**config.mk**
```make
export PLATFORM = asap7
export DESIGN_NAME = branch_check_queue
export DESIGN_NICKNAME = d
export VERILOG_FILES = /design/src/rtl/branch_check_queue_pkg.sv /design/src/rtl/branch_check_queue_compare.sv /design/src/rtl/branch_check_queue.sv
export SDC_FILE = /design/constraint.sdc
export NUM_CORES = 1
export LEC_CHECK = 0
export ABC_AREA = 1
export BUFFER_PORTS_ARGS = -buffer_cell BUFx2_ASAP7_75t_R
export CAP_MARGIN = 20
export CORE_MARGIN = 2
export CORE_UTILIZATION = 45
export CORNER = BC
export CTS_BUF_LIST = BUFx8_ASAP7_75t_R BUFx16f_ASAP7_75t_R
export DETAILED_ROUTE_END_ITERATION = 10
export SYNTH_ARGS = -nofsm -noshare
export SYNTH_HDL_FRONTEND = slang
export SYNTH_SLANG_ARGS = --single-unit
```
**constraint.sdc**
```tcl
# times in ps, capacitances in fF
create_clock -name clk -period 510 [get_ports clk]
set_input_delay 51 -clock clk [delete_from_list [all_inputs] [get_ports clk]]
set_output_delay 51 -clock clk [all_outputs]
set_load 10 [all_outputs]
```
**src/rtl/branch_check_queue_pkg.sv**
```systemverilog
// Shared types and helpers for the in-flight branch check queue.
// The mispredict rule is kept here so that hazard logic elsewhere applies the same test.
package branch_check_queue_pkg;

  localparam int BCQ_PCW = 9;

  typedef struct packed {
    logic [BCQ_PCW-1:0] pc;
    logic               pred;
    logic [BCQ_PCW-1:0] target;
  } bcq_entry_t;

  // A not-taken prediction carries no meaningful target, so the target only matters when taken.
  function automatic logic mispredicted(bcq_entry_t e, logic taken, logic [BCQ_PCW-1:0] target);
    return (taken != e.pred) || (taken && (target != e.target));
  endfunction

endpackage

```
**src/rtl/branch_check_queue_compare.sv**
```systemverilog
// Per-slot comparator: flags a mispredict and computes the correct next fetch PC.
module bcq_compare
  import branch_check_queue_pkg::*;
(
  input  bcq_entry_t         i_entry,
  input  logic               i_taken,
  input  logic [BCQ_PCW-1:0] i_target,
  output logic               o_mis,
  output logic [BCQ_PCW-1:0] o_next_pc
);

  assign o_mis     = mispredicted(i_entry, i_taken, i_target);
  assign o_next_pc = i_taken ? i_target : i_entry.pc + BCQ_PCW'(1);

endmodule

```
**src/rtl/branch_check_queue.sv**
```systemverilog
// In-order queue of predicted branches; resolves up to two per cycle from the head,
// drives the predictor update bus and flushes everything on a mispredict.
module branch_check_queue
  import branch_check_queue_pkg::*;
#(
  parameter int DEPTH = 8,
  parameter int PCW   = BCQ_PCW
) (
  input  logic                     clk,
  input  logic                     reset,
  input  logic                     enq_valid1,
  input  logic                     enq_valid2,
  input  logic [PCW-1:0]           enq_pc1,
  input  logic [PCW-1:0]           enq_pc2,
  input  logic                     enq_pred1,
  input  logic                     enq_pred2,
  input  logic [PCW-1:0]           enq_target1,
  input  logic [PCW-1:0]           enq_target2,
  output logic                     enq_ready,
  input  logic                     res_valid1,
  input  logic                     res_valid2,
  input  logic                     res_taken1,
  input  logic                     res_taken2,
  input  logic [PCW-1:0]           res_target1,
  input  logic [PCW-1:0]           res_target2,
  output logic                     branch1,
  output logic                     branch2,
  output logic                     branch_taken1,
  output logic                     branch_taken2,
  output logic [PCW-1:0]           pcM1,
  output logic [PCW-1:0]           pcM2,
  output logic [PCW-1:0]           targetM1,
  output logic [PCW-1:0]           targetM2,
  output logic                     mispredict,
  output logic [PCW-1:0]           redirect_pc,
  output logic [$clog2(DEPTH):0]   count,
  output logic                     overflow,
  output logic                     underflow
);

  localparam int AW = $clog2(DEPTH);
  localparam logic [AW:0] DEPTH_C = (AW+1)'(DEPTH);

  bcq_entry_t    r_mem [DEPTH];
  logic [AW-1:0] r_head, r_tail;
  logic [AW:0]   r_count;

  logic [AW:0]   w_free, w_nreq, w_nacc, w_npops;
  logic [AW-1:0] w_head1, w_tail1;
  logic          w_rv1, w_rv2, w_tk1, w_pop1, w_pop2, w_under, w_over;
  logic [PCW-1:0] w_tg1;
  logic          w_c1_mis, w_c2_mis, w_mis1, w_acc2, w_mis2, w_flush;
  logic [PCW-1:0] w_c1_npc, w_c2_npc;
  bcq_entry_t    w_e1, w_e2, w_d1, w_d2;

  assign count     = r_count;
  assign w_free    = DEPTH_C - r_count;
  assign enq_ready = w_free >= (AW+1)'(2);

  // A lone res_valid2 still resolves the head, using the slot-2 outcome.
  assign w_rv1   = res_valid1 | res_valid2;
  assign w_rv2   = res_valid1 & res_valid2;
  assign w_tk1   = res_valid1 ? res_taken1  : res_taken2;
  assign w_tg1   = res_valid1 ? res_target1 : res_target2;
  assign w_pop1  = w_rv1 && (r_count != '0);
  assign w_pop2  = w_rv2 && (r_count >= (AW+1)'(2));
  assign w_under = (w_rv1 && !w_pop1) || (w_rv2 && !w_pop2);

  assign w_head1 = r_head + AW'(1);
  assign w_tail1 = r_tail + AW'(1);
  assign w_e1    = r_mem[r_head];
  assign w_e2    = r_mem[w_head1];

  bcq_compare u_cmp1 (.i_entry(w_e1), .i_taken(w_tk1), .i_target(w_tg1),
                      .o_mis(w_c1_mis), .o_next_pc(w_c1_npc));
  bcq_compare u_cmp2 (.i_entry(w_e2), .i_taken(res_taken2), .i_target(res_target2),
                      .o_mis(w_c2_mis), .o_next_pc(w_c2_npc));

  assign w_mis1  = w_pop1 & w_c1_mis;
  assign w_acc2  = w_pop2 & ~w_mis1;
  assign w_mis2  = w_acc2 & w_c2_mis;
  assign w_flush = w_mis1 | w_mis2;
  assign w_npops = (AW+1)'(w_pop1) + (AW+1)'(w_acc2);

  // Room is judged on the registered count; same-cycle pops do not make extra space.
  assign w_nreq  = (AW+1)'(enq_valid1) + (AW+1)'(enq_valid2);
  assign w_over  = w_nreq > w_free;
  assign w_nacc  = w_over ? w_free : w_nreq;

  always_comb begin
    w_d2 = '{pc: enq_pc2, pred: enq_pred2, target: enq_target2};
    w_d1 = '{pc: enq_pc1, pred: enq_pred1, target: enq_target1};
    if (!enq_valid1) w_d1 = w_d2;
  end

  always_ff @(posedge clk) begin
    if (!reset && !w_flush) begin
      if (w_nacc != '0)             r_mem[r_tail]  <= w_d1;
      if (w_nacc == (AW+1)'(2))     r_mem[w_tail1] <= w_d2;
    end
  end

  always_ff @(posedge clk) begin
    if (reset) begin
      r_head        <= '0;
      r_tail        <= '0;
      r_count       <= '0;
      overflow      <= 1'b0;
      underflow     <= 1'b0;
      branch1       <= 1'b0;
      branch2       <= 1'b0;
      branch_taken1 <= 1'b0;
      branch_taken2 <= 1'b0;
      pcM1          <= '0;
      pcM2          <= '0;
      targetM1      <= '0;
      targetM2      <= '0;
      mispredict    <= 1'b0;
      redirect_pc   <= '0;
    end else begin
      if (w_flush) begin
        r_head  <= r_tail;
        r_count <= '0;
      end else begin
        r_head  <= r_head + w_npops[AW-1:0];
        r_tail  <= r_tail + w_nacc[AW-1:0];
        r_count <= r_count + w_nacc - w_npops;
      end
      overflow      <= overflow  | w_over;
      underflow     <= underflow | w_under;
      branch1       <= w_pop1;
      branch2       <= w_acc2;
      branch_taken1 <= w_pop1 & w_tk1;
      branch_taken2 <= w_acc2 & res_taken2;
      pcM1          <= w_pop1 ? w_e1.pc     : '0;
      pcM2          <= w_acc2 ? w_e2.pc     : '0;
      targetM1      <= w_pop1 ? w_tg1       : '0;
      targetM2      <= w_acc2 ? res_target2 : '0;
      mispredict    <= w_flush;
      redirect_pc   <= w_mis1 ? w_c1_npc : (w_mis2 ? w_c2_npc : '0);
    end
  end

endmodule
```
* Yosys cells after proc, flatten, opt, wreduce, memory -nomap -nowiden
Memory sizes are Yosys's and may differ from the RTL's. A register that Yosys moved wholly into a read port is not among the register bits.
Index checks and enable logic that the tools add are counted.
** Storage, ports and cells
- Flip-flop bits (word level) :: 62
- RAM bits :: 152
- Output and inout port bits :: 57
- Logic and storage cells :: 83
- Memories :: 1
** Cells by class
- Add/sub/neg operators :: 11
- Magnitude comparators :: 3
- Equal/unequal tests :: 5
- Muxes and demuxes :: 16
- Bitwise logic cells :: 13
- Reductions and logical operators :: 19
** Memories
- r_mem :: depth 8, bits a word 19, rd ports 2, clocked after memory_dff 1, wr ports 2, line branch_check_queue.sv:44 : bcq_entry_t r_mem [DEPTH];
** Operators with widths (number)
- two-way mux 9 bit :: 5
- two-way mux 19 bit :: 1
- adder 9 x 1 -> 9 bit, second input constant :: 2
- != test 9 bit :: 2
- greater-or-equal comparator 4 x 2 -> 1 bit, second input constant :: 2
- nonzero test 4 bit :: 2
- logical AND 1 bit :: 7
- two-way mux 1 bit :: 7
- adder 3 x 1 -> 3 bit, second input constant :: 2
- AND 1 bit :: 6
- two-way mux 3 bit :: 2
- OR reduction 2 bit :: 3
- adder 1 x 1 -> 2 bit :: 2
- adder 4 bit :: 1
- equality test 4 x 2 -> 1 bit, second input constant :: 1
- > comparator 2 x 4 -> 1 bit :: 1
- zero test 1 bit :: 4
- two-way mux 4 bit :: 1
- OR 1 bit :: 4
- subtractor 4 x 2 -> 4 bit :: 1
- subtractor 4 bit, first input constant :: 1
- adder 3 x 2 -> 3 bit :: 1
- adder 3 bit :: 1
- logical OR 1 bit :: 3
- other kinds (2) :: 5

* Depth between registers and ports, before layout
Gate-level depths: netlist (run 1).
- Word-level depth :: 13
- Gate-level depth with buffers :: 22

* Hierarchy
From an unflattened synthesis (run 1), not the netlist that was laid out.
** Second synthesis, totals
- Cell total of the unflattened synthesis :: 1996
- Area, all modules :: 228.483 sq um
** Modules (own cells, without submodules)
- branch_check_queue :: times used 1, cells an instance 1862, area an instance 214.982 sq um
- bcq_compare :: times used 2, cells an instance 67, area an instance 6.751 sq um

* Least setup slack after synthesis (run 1)
No wires, ideal clock.
- Kind :: register to register
- Start point :: register r_head[0]
- End point :: register r_count[2], in the netlist count[2]
- Arrival time :: 390.4 ps
- Required time :: 495.3 ps
- Path slack :: 104.9 ps
- Cell stages (with the launch flop) :: 19
- Path buffers :: 3
- Period minus slack after synthesis :: 405.1 ps
- Cell sequence :: DFFHQNx1 > BUFx12f > BUFx4f > BUFx3 > NAND2x1 > AOI21x1 > OAI21x1 > AOI21x1 > NOR2x1 > NOR2x1 > NAND3x1 > OAI21x1 > NAND2x1 > INVx1 > FAx1 > INVx1 > FAx1 > XNOR2x2 > NOR2x1
** On the way
- Word-level cells in the longest chain between the ends :: 8
** RTL lines
- from (decl) :: line branch_check_queue.sv:45 : logic [AW-1:0] r_head, r_tail;
- from (signal assigned) :: line branch_check_queue.sv:122 : r_head <= r_tail;
- from (signal assigned) :: line branch_check_queue.sv:125 : r_head <= r_head + w_npops[AW-1:0];
- adder 3 x 1 -> 3 bit * :: line branch_check_queue.sv:69 : assign w_head1 = r_head + AW'(1);
- memory read (8 x 19 bit) *
- != test 9 bit :: line branch_check_queue_pkg.sv:15 : return (taken != e.pred) || (taken && (target != e.target));
- logical AND 1 bit :: line branch_check_queue_pkg.sv:15
- logical OR 1 bit * :: line branch_check_queue_pkg.sv:15
- AND 1 bit * :: line branch_check_queue.sv:81 : assign w_mis2 = w_acc2 & w_c2_mis;
- OR 1 bit * :: line branch_check_queue.sv:82 : assign w_flush = w_mis1 | w_mis2;
- OR reduction 2 bit (no line) *
- to (signal assigned) :: line branch_check_queue.sv:127 : r_count <= r_count + w_nacc - w_npops;
- to (decl) :: line branch_check_queue.sv:46 : logic [AW:0] r_count;
Every way passes the cells marked *; elsewhere a longest branch is shown, timed or not.
A chain may end at the register's enable or synchronous reset.

==> results of run 1 <==
## layer usage
layer	global-route usage [%]	part of all wire (%)
M7	0	0
M3	22.3	47
M4	3.83	12
M2	26.5	39
M5	1.31	1.8
M6	0	0.029
## critical path, cell delays in order (launching register included)
cell	delay [ps]
DFFHQNx2_ASAP7_75t_R	45
BUFx6f_ASAP7_75t_R	40
NOR2x2_ASAP7_75t_R	22
NAND2x1_ASAP7_75t_R	17
NAND2x2_ASAP7_75t_R	11
BUFx3_ASAP7_75t_R	34
NAND3x1_ASAP7_75t_R	31
AND3x1_ASAP7_75t_R	22
NOR2x1_ASAP7_75t_R	9
NAND2x1_ASAP7_75t_R	10
NOR2x1_ASAP7_75t_R	13
INVx1_ASAP7_75t_R	9
OAI21x1_ASAP7_75t_R	14
OAI21x1_ASAP7_75t_R	16
NOR2x2_ASAP7_75t_R	12
NAND2x2_ASAP7_75t_R	33
NOR2x2_ASAP7_75t_R	19
NOR2x2_ASAP7_75t_R	56
NAND2x1_ASAP7_75t_R	15
NAND2x1_ASAP7_75t_R	13
## final timing paths
| check | start | end | slack [ps] | depth (start not counted) |
|---|---|---|---|---|
| hold / removal | res_target2[5] | targetM2[5] | 3 | 2 |
| hold reg to reg | overflow | overflow | 37 | 1 |
| setup / recovery | r_head[0] | r_mem[0][8] | 20 | 19 |
| setup reg to reg | r_head[0] | r_mem[0][8] | 20 | 19 |
## power by group
group          total (mW)  switching [mW]  internal, mW
Clock               0.560           0.264         0.296
Combinational        2.63            1.70         0.926
Sequential           1.21           0.122          1.08
Total                4.39            2.09          2.31
## stage by stage
stage | util (%) | hold slack [ps] | std cells | power [mW]
3_3_place_gp | 46.6 | 36.1 | 2177 | 3.82
5_1_grt | 48.0 | 0.598 | 2214 | 4.52
6_report | 48.0 | 3.39 | 2214 | 4.39
4_1_cts | 47.8 | 0.828 | 2205 | 4.38
3_5_place_dp | 46.6 | 36.5 | 2177 | 3.83
2_1_floorplan | - | 35.3 | 1985 | 3.52
## state kept, by name, indices dropped and copies added (netlist names), 3 cells and up
register / cells
targetM1: 9
r_mem: 152
redirect_pc: 9
pcM1: 9
r_head: 3
pcM2: 9
targetM2: 9
count: 4
r_tail: 3
## cells in the mapped netlist (4+ instances only)
master,number
OA211x2_ASAP7_75t_R,7
BUFx5_ASAP7_75t_R,6
BUFx4f_ASAP7_75t_R,20
BUFx3_ASAP7_75t_R,23
XOR2x2_ASAP7_75t_R,21
NOR3x1_ASAP7_75t_R,30
BUFx6f_ASAP7_75t_R,8
AO22x1_ASAP7_75t_R,52
NAND3x1_ASAP7_75t_R,61
OR2x2_ASAP7_75t_R,10
AOI21x1_ASAP7_75t_R,116
OAI21x1_ASAP7_75t_R,107
NAND2x2_ASAP7_75t_R,44
AO21x1_ASAP7_75t_R,65
OA21x2_ASAP7_75t_R,39
INVx1_ASAP7_75t_R,321
AOI22x1_ASAP7_75t_R,163
AND2x2_ASAP7_75t_R,42
BUFx2_ASAP7_75t_R,74
OA22x2_ASAP7_75t_R,4
AND3x1_ASAP7_75t_R,30
NOR2x1_ASAP7_75t_R,144
OAI22x1_ASAP7_75t_R,8
AO221x1_ASAP7_75t_R,9
DFFHQNx1_ASAP7_75t_R,214
NAND2x1_ASAP7_75t_R,323
NOR2x2_ASAP7_75t_R,19
## final cells by class
class                   count  area (µm²)  area share, %
clock inverters             6       0.889          0.357
clock buffers              18        5.19           2.08
flip-flops and latches    214        62.4           25.0
well taps                 168        4.90           1.96
repair buffers            176        14.2           5.68
inverters                 325        14.4           5.77
multi-input cells        1307         147           59.1
## cell families after synthesis
family	Yosys count	share of synthesized area, %
adders and majority gates	2	0.172
buffers and inverters	464	11.6
and+or+nand+nor	709	30.6
xor gates and xnor gates	23	1.55
AOI/OAI and AO/OA	573	29.8
DFF	214	26.3
## placed cells by master (no fill, tap or decap), drive strengths merged, types with 52 or more instances in the layout
cell    instances
AOI21         116
AO21           65
OAI21         107
BUF           194
DFFHQN        214
INV           330
NAND3          62
AOI22         163
NOR2          163
NAND2         367
AO22           52
## timing repair
item                                    CTS  global route
endpoints found under the setup margin    0            25
setup buffers                             0             9
endpoints found under the hold margin     4             0
hold buffers                              4             0
==> PnR_summary.wiki, run 1 <==
{| class="wikitable"
! Metric !! Value
|-
| Run status || finished, final reports clean
|-
| Via count of the first global-routing pass || 15300
|-
| Area fraction of the dominant cell type after synthesis || 26.3%
|-
| # DRC || 0
|-
| Max Transition Viols Final || 0
|-
| Sequential element share of the synthesized area || 26.3%
|-
| Overflow after GRT || 0
|-
| Violation count after the first detailed-route iteration || 271
|-
| Total iterations of the first detailed-routing run || 4
|-
| Synthesized instance count || 1985
|-
| M4 wire len || 834 µm
|-
| Top cell type by total area after synthesis || DFFHQNx1_ASAP7_75t_R
|-
| CTS clk-pin slew, worst paths || 13 ps
|-
| Root buffer cell || BUFx8_ASAP7_75t_R
|-
| Capturing element type of the critical path || flop
|-
| CTS buffer count || 15
|-
| Endpoints failing setup || 0
|-
| Cell Area, Synth || 237 µm²
|-
| Maximum Capacitance Violations || 0
|-
| Fraction of final layout cells with drive strength greater than 1 || 19.3%
|-
| Detailed-placement wirelength estimate || 4.92 mm
|-
| M2 Routed Length || 2.71 mm
|-
| Boundary Pins || 121
|-
| Unrepaired setup endpoints after global routing || no
|-
| Max Root-Sink Buffers || 3
|-
| Number of nets in the final layout || 2105
|-
| Rel. slew slack || 57.4%
|-
| Required time of the critical path || 564 ps
|-
| Pwr per Cell Area || 17600 nW/µm²
|-
| Standard-cell row count || 84
|-
| Worst-Skew Late Latency || 67 ps
|-
| Final total negative setup slack || 0 ps
|-
| Classification of the worst-slack hold path || input port to flop
|-
| Final Worst Setup Slack || 20.5 ps
|-
| Number of nets with antenna violations after detailed routing || 0
|-
| Number of fill cells in the layout || 2750
|-
| Share of flip-flops with an asynchronous set or reset after synthesis || 0%
|-
| Number of storage elements in the synthesis netlist || 214
|-
| Post-route minimum period || 490 ps
|-
| Kind of critical path || flop to flop
|-
| Die width || 27.0 µm
|-
| Highest fanout seen on the critical path || 53
|-
| Die area || 727 µm²
|-
| Overall Global Routing Usage || 11.1%
|-
| Cells taking the most area after synthesis || DFFHQNx1_ASAP7_75t_R (26%), NAND2x1_ASAP7_75t_R (12%), AOI22x1_ASAP7_75t_R (10%)
|-
| Number of warnings printed during yosys synthesis || 1
|-
| Share of the cycle needed by the critical path after routing || 96.0%
|-
| Leakage power figure || 161 nW
|-
| Placeable Area || 519 µm²
|-
| Wire length per cell || 3.15 µm
|-
| Maximum number of pins on one net before global-route repair || 54
|-
| H-tree lvl count || 1
|-
| Via density per instance || 7.92
|-
| First-pass GRT wire length || 9.90 mm
|-
| Non-Filler Cell Area, Final || 249 µm²
|-
| Vertical extent of the die || 27.0 µm
|-
| Arrival time at the worst endpoint || 543 ps
|-
| Count of final hold-check violations || 0
|-
| Via total after detailed routing || 17500
|-
| Post-Place Worst Slack || 24.2 ps
|-
| TritonCTS clock tree || done
|-
| Signed area change from the synthesized netlist to the final layout || 5.07%
|-
| Post-placement cell area || 242 µm²
|-
| Total number of clock tree sinks || 214
|-
| Routability congestion estimate || 0.614
|-
| M3 wire length || 3.29 mm
|-
| Initial standard-cell utilization of the core || 45.7%
|-
| Post-synth top flop || DFFHQNx1_ASAP7_75t_R
|-
| Distinct cell type count after synthesis || 42
|-
| Number of I/O port buffers || 120
|-
| Actual transition at the worst max-transition pin || 136 ps
|-
| Top achievable clock speed || 2040 MHz
|-
| Total routed wirelength || 6.97 mm
|-
| Count of instances resized after the clock tree is built || 0
|-
| Diodes inserted || 0
|-
| Net count after synthesis || 2051
|-
| Skew final || 6.23 ps
|-
| Worst Setup Start Kind || flop
|-
| Synthesized area per cell || 0.120 µm²
|-
| Maximum vdd ir drop || 0.00380 V
|}
Note: power is estimated with default switching activity, not from simulation.
==> run 2: changes to the inputs <==
Settings changed: CORE_ASPECT_RATIO set to 1.25.
Clock period 510 ps to 560 ps, I/O delays scaled along.
==> PnR_summary.wiki, run 2 (synthesized netlist as in run 1, its figures left out) <==
{| class="wikitable"
! Metric !! Value
|-
| Leading cell types in the layout, fill and taps excluded || INVx1_ASAP7_75t_R (323), NAND2x1_ASAP7_75t_R (323), DFFHQNx1_ASAP7_75t_R (213)
|-
| Highest fanout seen on the critical path || 42
|-
| Rel. slew slack || 44.7%
|-
| Fraction of final layout cells with drive strength greater than 1 || 19.2%
|-
| First-pass GRT wire length || 9.85 mm
|-
| Total internal power || 2.05 mW
|-
| Post-route core utilization || 47.9%
|-
| Final total negative setup slack || 0 ps
|-
| Net switching power figure || 1.88 mW
|-
| Cell breakdown of the critical path || BUFx6f -> NOR2x2 -> NAND2x1 -> NAND2x2 -> INVx5 -> AOI21x1 -> OAI21x1 -> INVx1 -> NOR2x1 -> NAND2x1 -> NOR3x1 -> AOI21x1 -> AOI21x1 -> NAND3x2 -> NOR2x1 -> NOR2x2 -> NAND2x1 -> NAND2x1
|-
| Unrepaired setup endpoints after global routing || no
|-
| # DRC || 0
|-
| Wire length per cell || 3.11 µm
|-
| Final Worst Setup Slack || 10.8 ps
|-
| DP Cell Count || 2186
|-
| Post-Place Worst Slack || 28.7 ps
|-
| Part of the total power dissipated in sequential elements || 28.0%
|-
| Clock network fraction of design power || 10.8%
|-
| Total chip power || 3.93 mW
|-
| Placeable Area || 519 µm²
|-
| Capturing element type of the critical path || flop
|-
| Switching power share of the total || 47.9%
|-
| Die area || 728 µm²
|-
| Worst hold slack across all endpoints || 7.14 ps
|-
| Diodes inserted || 0
|-
| Overflow after GRT || 0
|-
| Top register by number of flip-flops || r_mem
|-
| Via density per instance || 7.94
|-
| Post-placement cell area || 241 µm²
|-
| Arrival time at the worst endpoint || 601 ps
|-
| Max Transition Viols Final || 0
|-
| Delay contributed by the slowest stage of the critical path || 50 ps
|-
| Top Family by Delay on Critical Path || simple AND/OR/NAND/NOR gates
|-
| CTS buffer count || 13
|-
| TritonCTS clock tree || done
|-
| Root buffer cell || BUFx8_ASAP7_75t_R
|-
| Initial standard-cell utilization of the core || 45.7%
|-
| Worst-Skew Late Latency || 64 ps
|-
| Boundary Pins || 121
|-
| Signed area change from the synthesized netlist to the final layout || 4.82%
|-
| Top achievable clock speed || 1820 MHz
|-
| Skew final || 6.31 ps
|-
| Buffers inserted during post-CTS setup optimization || 0
|-
| Kind of critical path || flop to flop
|-
| H-tree lvl count || 1
|-
| Cts hold-fix bufs || 0
|-
| Share of the cycle needed by the critical path after routing || 98.1%
|-
| Pwr per Cell Area || 15800 nW/µm²
|-
| Maximum number of pins on one net before global-route repair || 53
|-
| Run status || finished, final reports clean
|-
| CTS clk-pin slew, worst paths || 14 ps
|-
| Detailed-placement wirelength estimate || 4.97 mm
|-
| Total iterations of the first detailed-routing run || 4
|-
| Most frequent cell on the critical path || NAND2x1_ASAP7_75t_R
|-
| Layout Cells excl Fill || 2233
|-
| Number of flip-flops in the largest register || 152
|-
| Count of instances resized after the clock tree is built || 0
|-
| Standard-cell row count || 94
|-
| Classification of the worst-slack hold path || input port to flop
|-
| Required time of the critical path || 612 ps
|-
| Die width || 24.5 µm
|-
| Vertical extent of the die || 29.7 µm
|-
| Routability congestion estimate || 0.600
|-
| Via count of the first global-routing pass || 15400
|-
| Total routed wirelength || 6.94 mm
|-
| Actual transition at the worst max-transition pin || 177 ps
|-
| Combinational share of power || 61.2%
|-
| Via total after detailed routing || 17700
|-
| Number of I/O port buffers || 120
|-
| Crit-path slowest cell || NOR2x2_ASAP7_75t_R
|-
| Leakage power figure || 161 nW
|-
| Endpoints failing setup || 0
|-
| Violation count after the first detailed-route iteration || 259
|-
| Post-route minimum period || 549 ps
|-
| Non-Filler Cell Area, Final || 249 µm²
|-
| Number of nets in the final layout || 2105
|-
| Maximum Capacitance Violations || 0
|-
| Overall Global Routing Usage || 11.0%
|-
| Worst Setup Start Kind || flop
|-
| Count of final hold-check violations || 0
|-
| Maximum vdd ir drop || 0.00556 V
|-
| Total number of clock tree sinks || 214
|-
| Max Root-Sink Buffers || 3
|-
| Number of buffers and inverters on the critical path || 3
|-
| Number of nets with antenna violations after detailed routing || 0
|}
[run 2: changes by cell type in the layout (fill, tap and decap cells not counted), moves of 2 or more]
| cell | previous run | this run |
|---|---|---|
| BUFx2_ASAP7_75t_R | 124 | 120 |
| BUFx16f_ASAP7_75t_R | 14 | 11 |
| BUFx3_ASAP7_75t_R | 42 | 45 |
| BUFx6f_ASAP7_75t_R | 10 | 13 |
| INVx1_ASAP7_75t_R | 321 | 323 |
| INVx3_ASAP7_75t_R | 2 | 4 |
| INVx5_ASAP7_75t_R | 3 | 1 |
[run 2: layer usage]
layer,routed length [µm],share of wire [%],vias up,global-route usage (%)
M5,162,2.3,0,1.91
M4,694,10,116,2.52
M7,0,0,-,0
M1,-,-,6558,-
M2,2540,37,9945,24.4
M6,0,0,0,0
M3,3540,51,1115,23.8
[run 2: cell type report]
type                    instances  area, µm²
fillers                      2731        271
multi-input cells            1307        147
flip-flops and latches        214       62.4
repair buffers                178       14.6
inverters                     325       14.4
well taps                     188       5.48
clock buffers                  14       4.05
clock inverters                 7      0.437
[run 2: final timing paths]
check | from | end | slack [ps] | cells after the start
max | r_head[0] | r_mem[1][1] | 11 | 18
min | res_target2[4] | targetM2[4] | 7 | 2
max reg2reg | r_head[0] | r_mem[1][1] | 11 | 18
min reg2reg | overflow | overflow | 36 | 1
[run 2: worst reg2reg max path, stage by stage (launching register included)]
cell                  delay [ps]
DFFHQNx2_ASAP7_75t_R          46
BUFx6f_ASAP7_75t_R            21
NOR2x2_ASAP7_75t_R            65
NAND2x1_ASAP7_75t_R           13
NAND2x2_ASAP7_75t_R           45
INVx5_ASAP7_75t_R             43
AOI21x1_ASAP7_75t_R           32
OAI21x1_ASAP7_75t_R           14
INVx1_ASAP7_75t_R             10
NOR2x1_ASAP7_75t_R             9
NAND2x1_ASAP7_75t_R           13
NOR3x1_ASAP7_75t_R            13
AOI21x1_ASAP7_75t_R           13
AOI21x1_ASAP7_75t_R           24
NAND3x2_ASAP7_75t_R           50
NOR2x1_ASAP7_75t_R            35
NOR2x2_ASAP7_75t_R            50
NAND2x1_ASAP7_75t_R           28
NAND2x1_ASAP7_75t_R           13
[run 2: power groups by stage]
stage	sequential (mW)	combinational, mW	clock (mW)
after global routing	1.11	2.49	0.442
after global placement	1.12	2.34	0
after CTS	1.10	2.36	0.427
final	1.10	2.41	0.425
after floorplan	1.10	2.10	0
after detailed placement	1.12	2.35	0
==> run 3: changes to the inputs <==
Settings changed: ABC_AREA 1 to not set, CELL_PAD_IN_SITES_DETAIL_PLACEMENT set to 0, CELL_PAD_IN_SITES_GLOBAL_PLACEMENT set to 1, PLACE_DENSITY_LB_ADDON set to 0.1.
==> PnR_summary.wiki, run 3 <==
{| class="wikitable"
! Metric !! Value
|-
| Worst Setup Start Kind || flop
|-
| TritonCTS clock tree || done
|-
| Overflow after GRT || 0
|-
| Skew final || 7.22 ps
|-
| Required time of the critical path || 618 ps
|-
| Total routed wirelength || 5.54 mm
|-
| Total number of clock tree sinks || 214
|-
| Layout Cells excl Fill || 1747
|-
| Actual transition at the worst max-transition pin || 164 ps
|-
| Via count of the first global-routing pass || 12400
|-
| Count of instances resized after the clock tree is built || 0
|-
| Top achievable clock speed || 1970 MHz
|-
| Root buffer cell || BUFx8_ASAP7_75t_R
|-
| Placeable Area || 414 µm²
|-
| Standard-cell row count || 84
|-
| Number of fill cells in the layout || 2216
|-
| Die width || 22.3 µm
|-
| Number of I/O port buffers || 120
|-
| Top register by number of flip-flops || r_mem
|-
| Synthesized instance count || 1526
|-
| Highest fanout seen on the critical path || 43
|-
| Number of nets in the final layout || 1640
|-
| Net count after synthesis || 1592
|-
| Share of flip-flops with an asynchronous set or reset after synthesis || 0%
|-
| Distinct cell type count after synthesis || 44
|-
| Number of flip-flops in the largest register || 152
|-
| DP Cell Count || 1727
|-
| Post-synth top flop || DFFHQNx1_ASAP7_75t_R
|-
| Leakage power figure || 126 nW
|-
| Most common library cell in the layout ignoring fill and taps || DFFHQNx1_ASAP7_75t_R
|-
| Number of nets with antenna violations after detailed routing || 0
|-
| Die area || 600 µm²
|-
| Wire length per cell || 3.17 µm
|-
| Maximum number of pins on one net before global-route repair || 75
|-
| Post-Place Worst Slack || 72.2 ps
|-
| M3 wire length || 2.44 mm
|-
| Diodes inserted || 0
|-
| Number of storage elements in the synthesis netlist || 214
|-
| Initial standard-cell utilization of the core || 45.6%
|-
| CTS clk-pin slew, worst paths || 14 ps
|-
| Maximum vdd ir drop || 0.00366 V
|-
| Rel. slew slack || 48.7%
|-
| # DRC || 0
|-
| Synthesized area per cell || 0.124 µm²
|-
| Area fraction of the dominant cell type after synthesis || 33.1%
|-
| Via density per instance || 8.50
|-
| Count of final hold-check violations || 0
|-
| Signed area change from the synthesized netlist to the final layout || 6.23%
|-
| Dominant cell by count in the synthesized netlist || DFFHQNx1_ASAP7_75t_R
|-
| Max Root-Sink Buffers || 3
|-
| Cts hold-fix bufs || 0
|-
| Share of the cycle needed by the critical path after routing || 90.9%
|-
| Total iterations of the first detailed-routing run || 5
|-
| Worst hold slack across all endpoints || 7.90 ps
|-
| Final Worst Setup Slack || 51.2 ps
|-
| Unrepaired setup endpoints after global routing || no
|-
| Boundary Pins || 121
|-
| M2 Routed Length || 2.29 mm
|-
| Cell Area, Synth || 189 µm²
|-
| Post-route minimum period || 509 ps
|-
| Buffers inserted during post-CTS setup optimization || 0
|-
| Total chip power || 3.64 mW
|-
| Pwr per Cell Area || 18200 nW/µm²
|-
| Arrival time at the worst endpoint || 567 ps
|-
| Cells taking the most area after synthesis || DFFHQNx1_ASAP7_75t_R (33%), AO221x1_ASAP7_75t_R (9.3%), AND2x2_ASAP7_75t_R (7.6%)
|-
| Number of warnings printed during yosys synthesis || 1
|-
| Leading cell types in the layout, fill and taps excluded || DFFHQNx1_ASAP7_75t_R (213), INVx1_ASAP7_75t_R (176), AND2x2_ASAP7_75t_R (165)
|-
| Max Transition Viols Final || 0
|-
| Kind of critical path || flop to flop
|-
| Worst-Skew Late Latency || 66 ps
|-
| First-pass GRT wire length || 7.99 mm
|-
| Classification of the worst-slack hold path || input port to flop
|-
| Maximum Capacitance Violations || 0
|-
| Sequential element share of the synthesized area || 33.1%
|-
| Top cell type by total area after synthesis || DFFHQNx1_ASAP7_75t_R
|-
| Endpoints failing setup || 0
|-
| Ranking of synthesized cells by instance count || DFFHQNx1_ASAP7_75t_R (214), INVx1_ASAP7_75t_R (175), AND2x2_ASAP7_75t_R (165), AO21x1_ASAP7_75t_R (139), AO221x1_ASAP7_75t_R (120)
|-
| Via total after detailed routing || 14800
|-
| Crit-path slowest cell || AND3x1_ASAP7_75t_R
|-
| Overall Global Routing Usage || 10.6%
|-
| Delay contributed by the slowest stage of the critical path || 61 ps
|-
| Worst reg2reg setup slack || 51 ps
|-
| Routability congestion estimate || 0.614
|-
| Final total negative setup slack || 0 ps
|-
| Fraction of final layout cells with drive strength greater than 1 || 32.2%
|-
| H-tree lvl count || 1
|-
| CTS buffer count || 13
|-
| Detailed-placement wirelength estimate || 4.20 mm
|-
| Run status || finished, final reports clean
|-
| Cell breakdown of the critical path || BUFx3 -> OAI21x1 -> NAND2x1 -> BUFx3 -> AND4x1 -> OR4x1 -> OR5x1 -> OR5x1 -> AOI221x1 -> AND3x1 -> AOI21x1 -> AO21x1
|-
| M4 wire len || 691 µm
|-
| Capturing element type of the critical path || flop
|-
| Violation count after the first detailed-route iteration || 622
|-
| Vertical extent of the die || 26.9 µm
|}
run 3: changes by cell type after synthesis, moves of 34 or more:
cell,before,now
AO32x1_ASAP7_75t_R,1,47
AO21x1_ASAP7_75t_R,65,139
NAND3x1_ASAP7_75t_R,61,3
OAI21x1_ASAP7_75t_R,107,12
INVx1_ASAP7_75t_R,321,175
AO22x1_ASAP7_75t_R,52,10
AOI21x1_ASAP7_75t_R,116,14
OR3x1_ASAP7_75t_R,1,35
NAND2x1_ASAP7_75t_R,323,70
AO221x1_ASAP7_75t_R,9,120
AND2x2_ASAP7_75t_R,42,165
AOI22x1_ASAP7_75t_R,163,4
NAND2x2_ASAP7_75t_R,44,0
OA211x2_ASAP7_75t_R,7,66
run 3: metal layers:
metal  track usage [%]  share of wire [%]
M2                26.9                 41
M4                3.25                 12
M6                   0              0.072
M7                   0                  0
M5                1.69                2.1
M3                19.6                 44
run 3: metrics by stage:
step | instance area [µm²] | util (%)
detailed placement | 196 | 47.3
global route | 201 | 48.4
CTS | 201 | 48.4
global placement | 196 | 47.3
finish | 201 | 48.4
floorplan | 189 | -
run 3: final timing paths:
kind | startpoint | to | depth (start not counted)
setup / recovery | r_head[1] | r_mem[3][16] | 12
hold / removal | res_target2[0] | targetM2[0] | 2
setup reg to reg | r_head[1] | r_mem[3][16] | 12
hold reg to reg | r_mem[3][9] | r_mem[3][9] | 2
run 3: kinds of logic after synthesis:
| logic type | synth area share [%] |
|---|---|
| and+or+nand+nor | 24.0 |
| buffers and inverters | 8.82 |
| adders and majority gates | 0.355 |
| AOI/OAI and AO/OA | 31.8 |
| DFF | 33.1 |
| xor gates and xnor gates | 2.04 |
run 3: final cells by class:
class	count	area (µm²)	area share [%]
inverters	177	7.79	3.88
repair buffers	141	10.9	5.45
well taps	168	4.90	2.44
clock buffers	15	4.08	2.04
multi-input cells	1027	110	54.7
flip-flops and latches	214	62.4	31.1
clock inverters	5	0.685	0.342
run 3: where the power goes:
group          internal, mW  switching [mW]
combinational         0.999            1.01
sequential             1.00           0.212
clock                 0.210           0.214
total                  2.21            1.43
run 3: worst max-delay path, delay by kind of cell, from the launching register on:
family                 cells  cell delay [ps]
and+or+nand+nor            6              193
AOI/OAI and AO/OA          4              164
buffers and inverters      2               54
DFF                        1               53
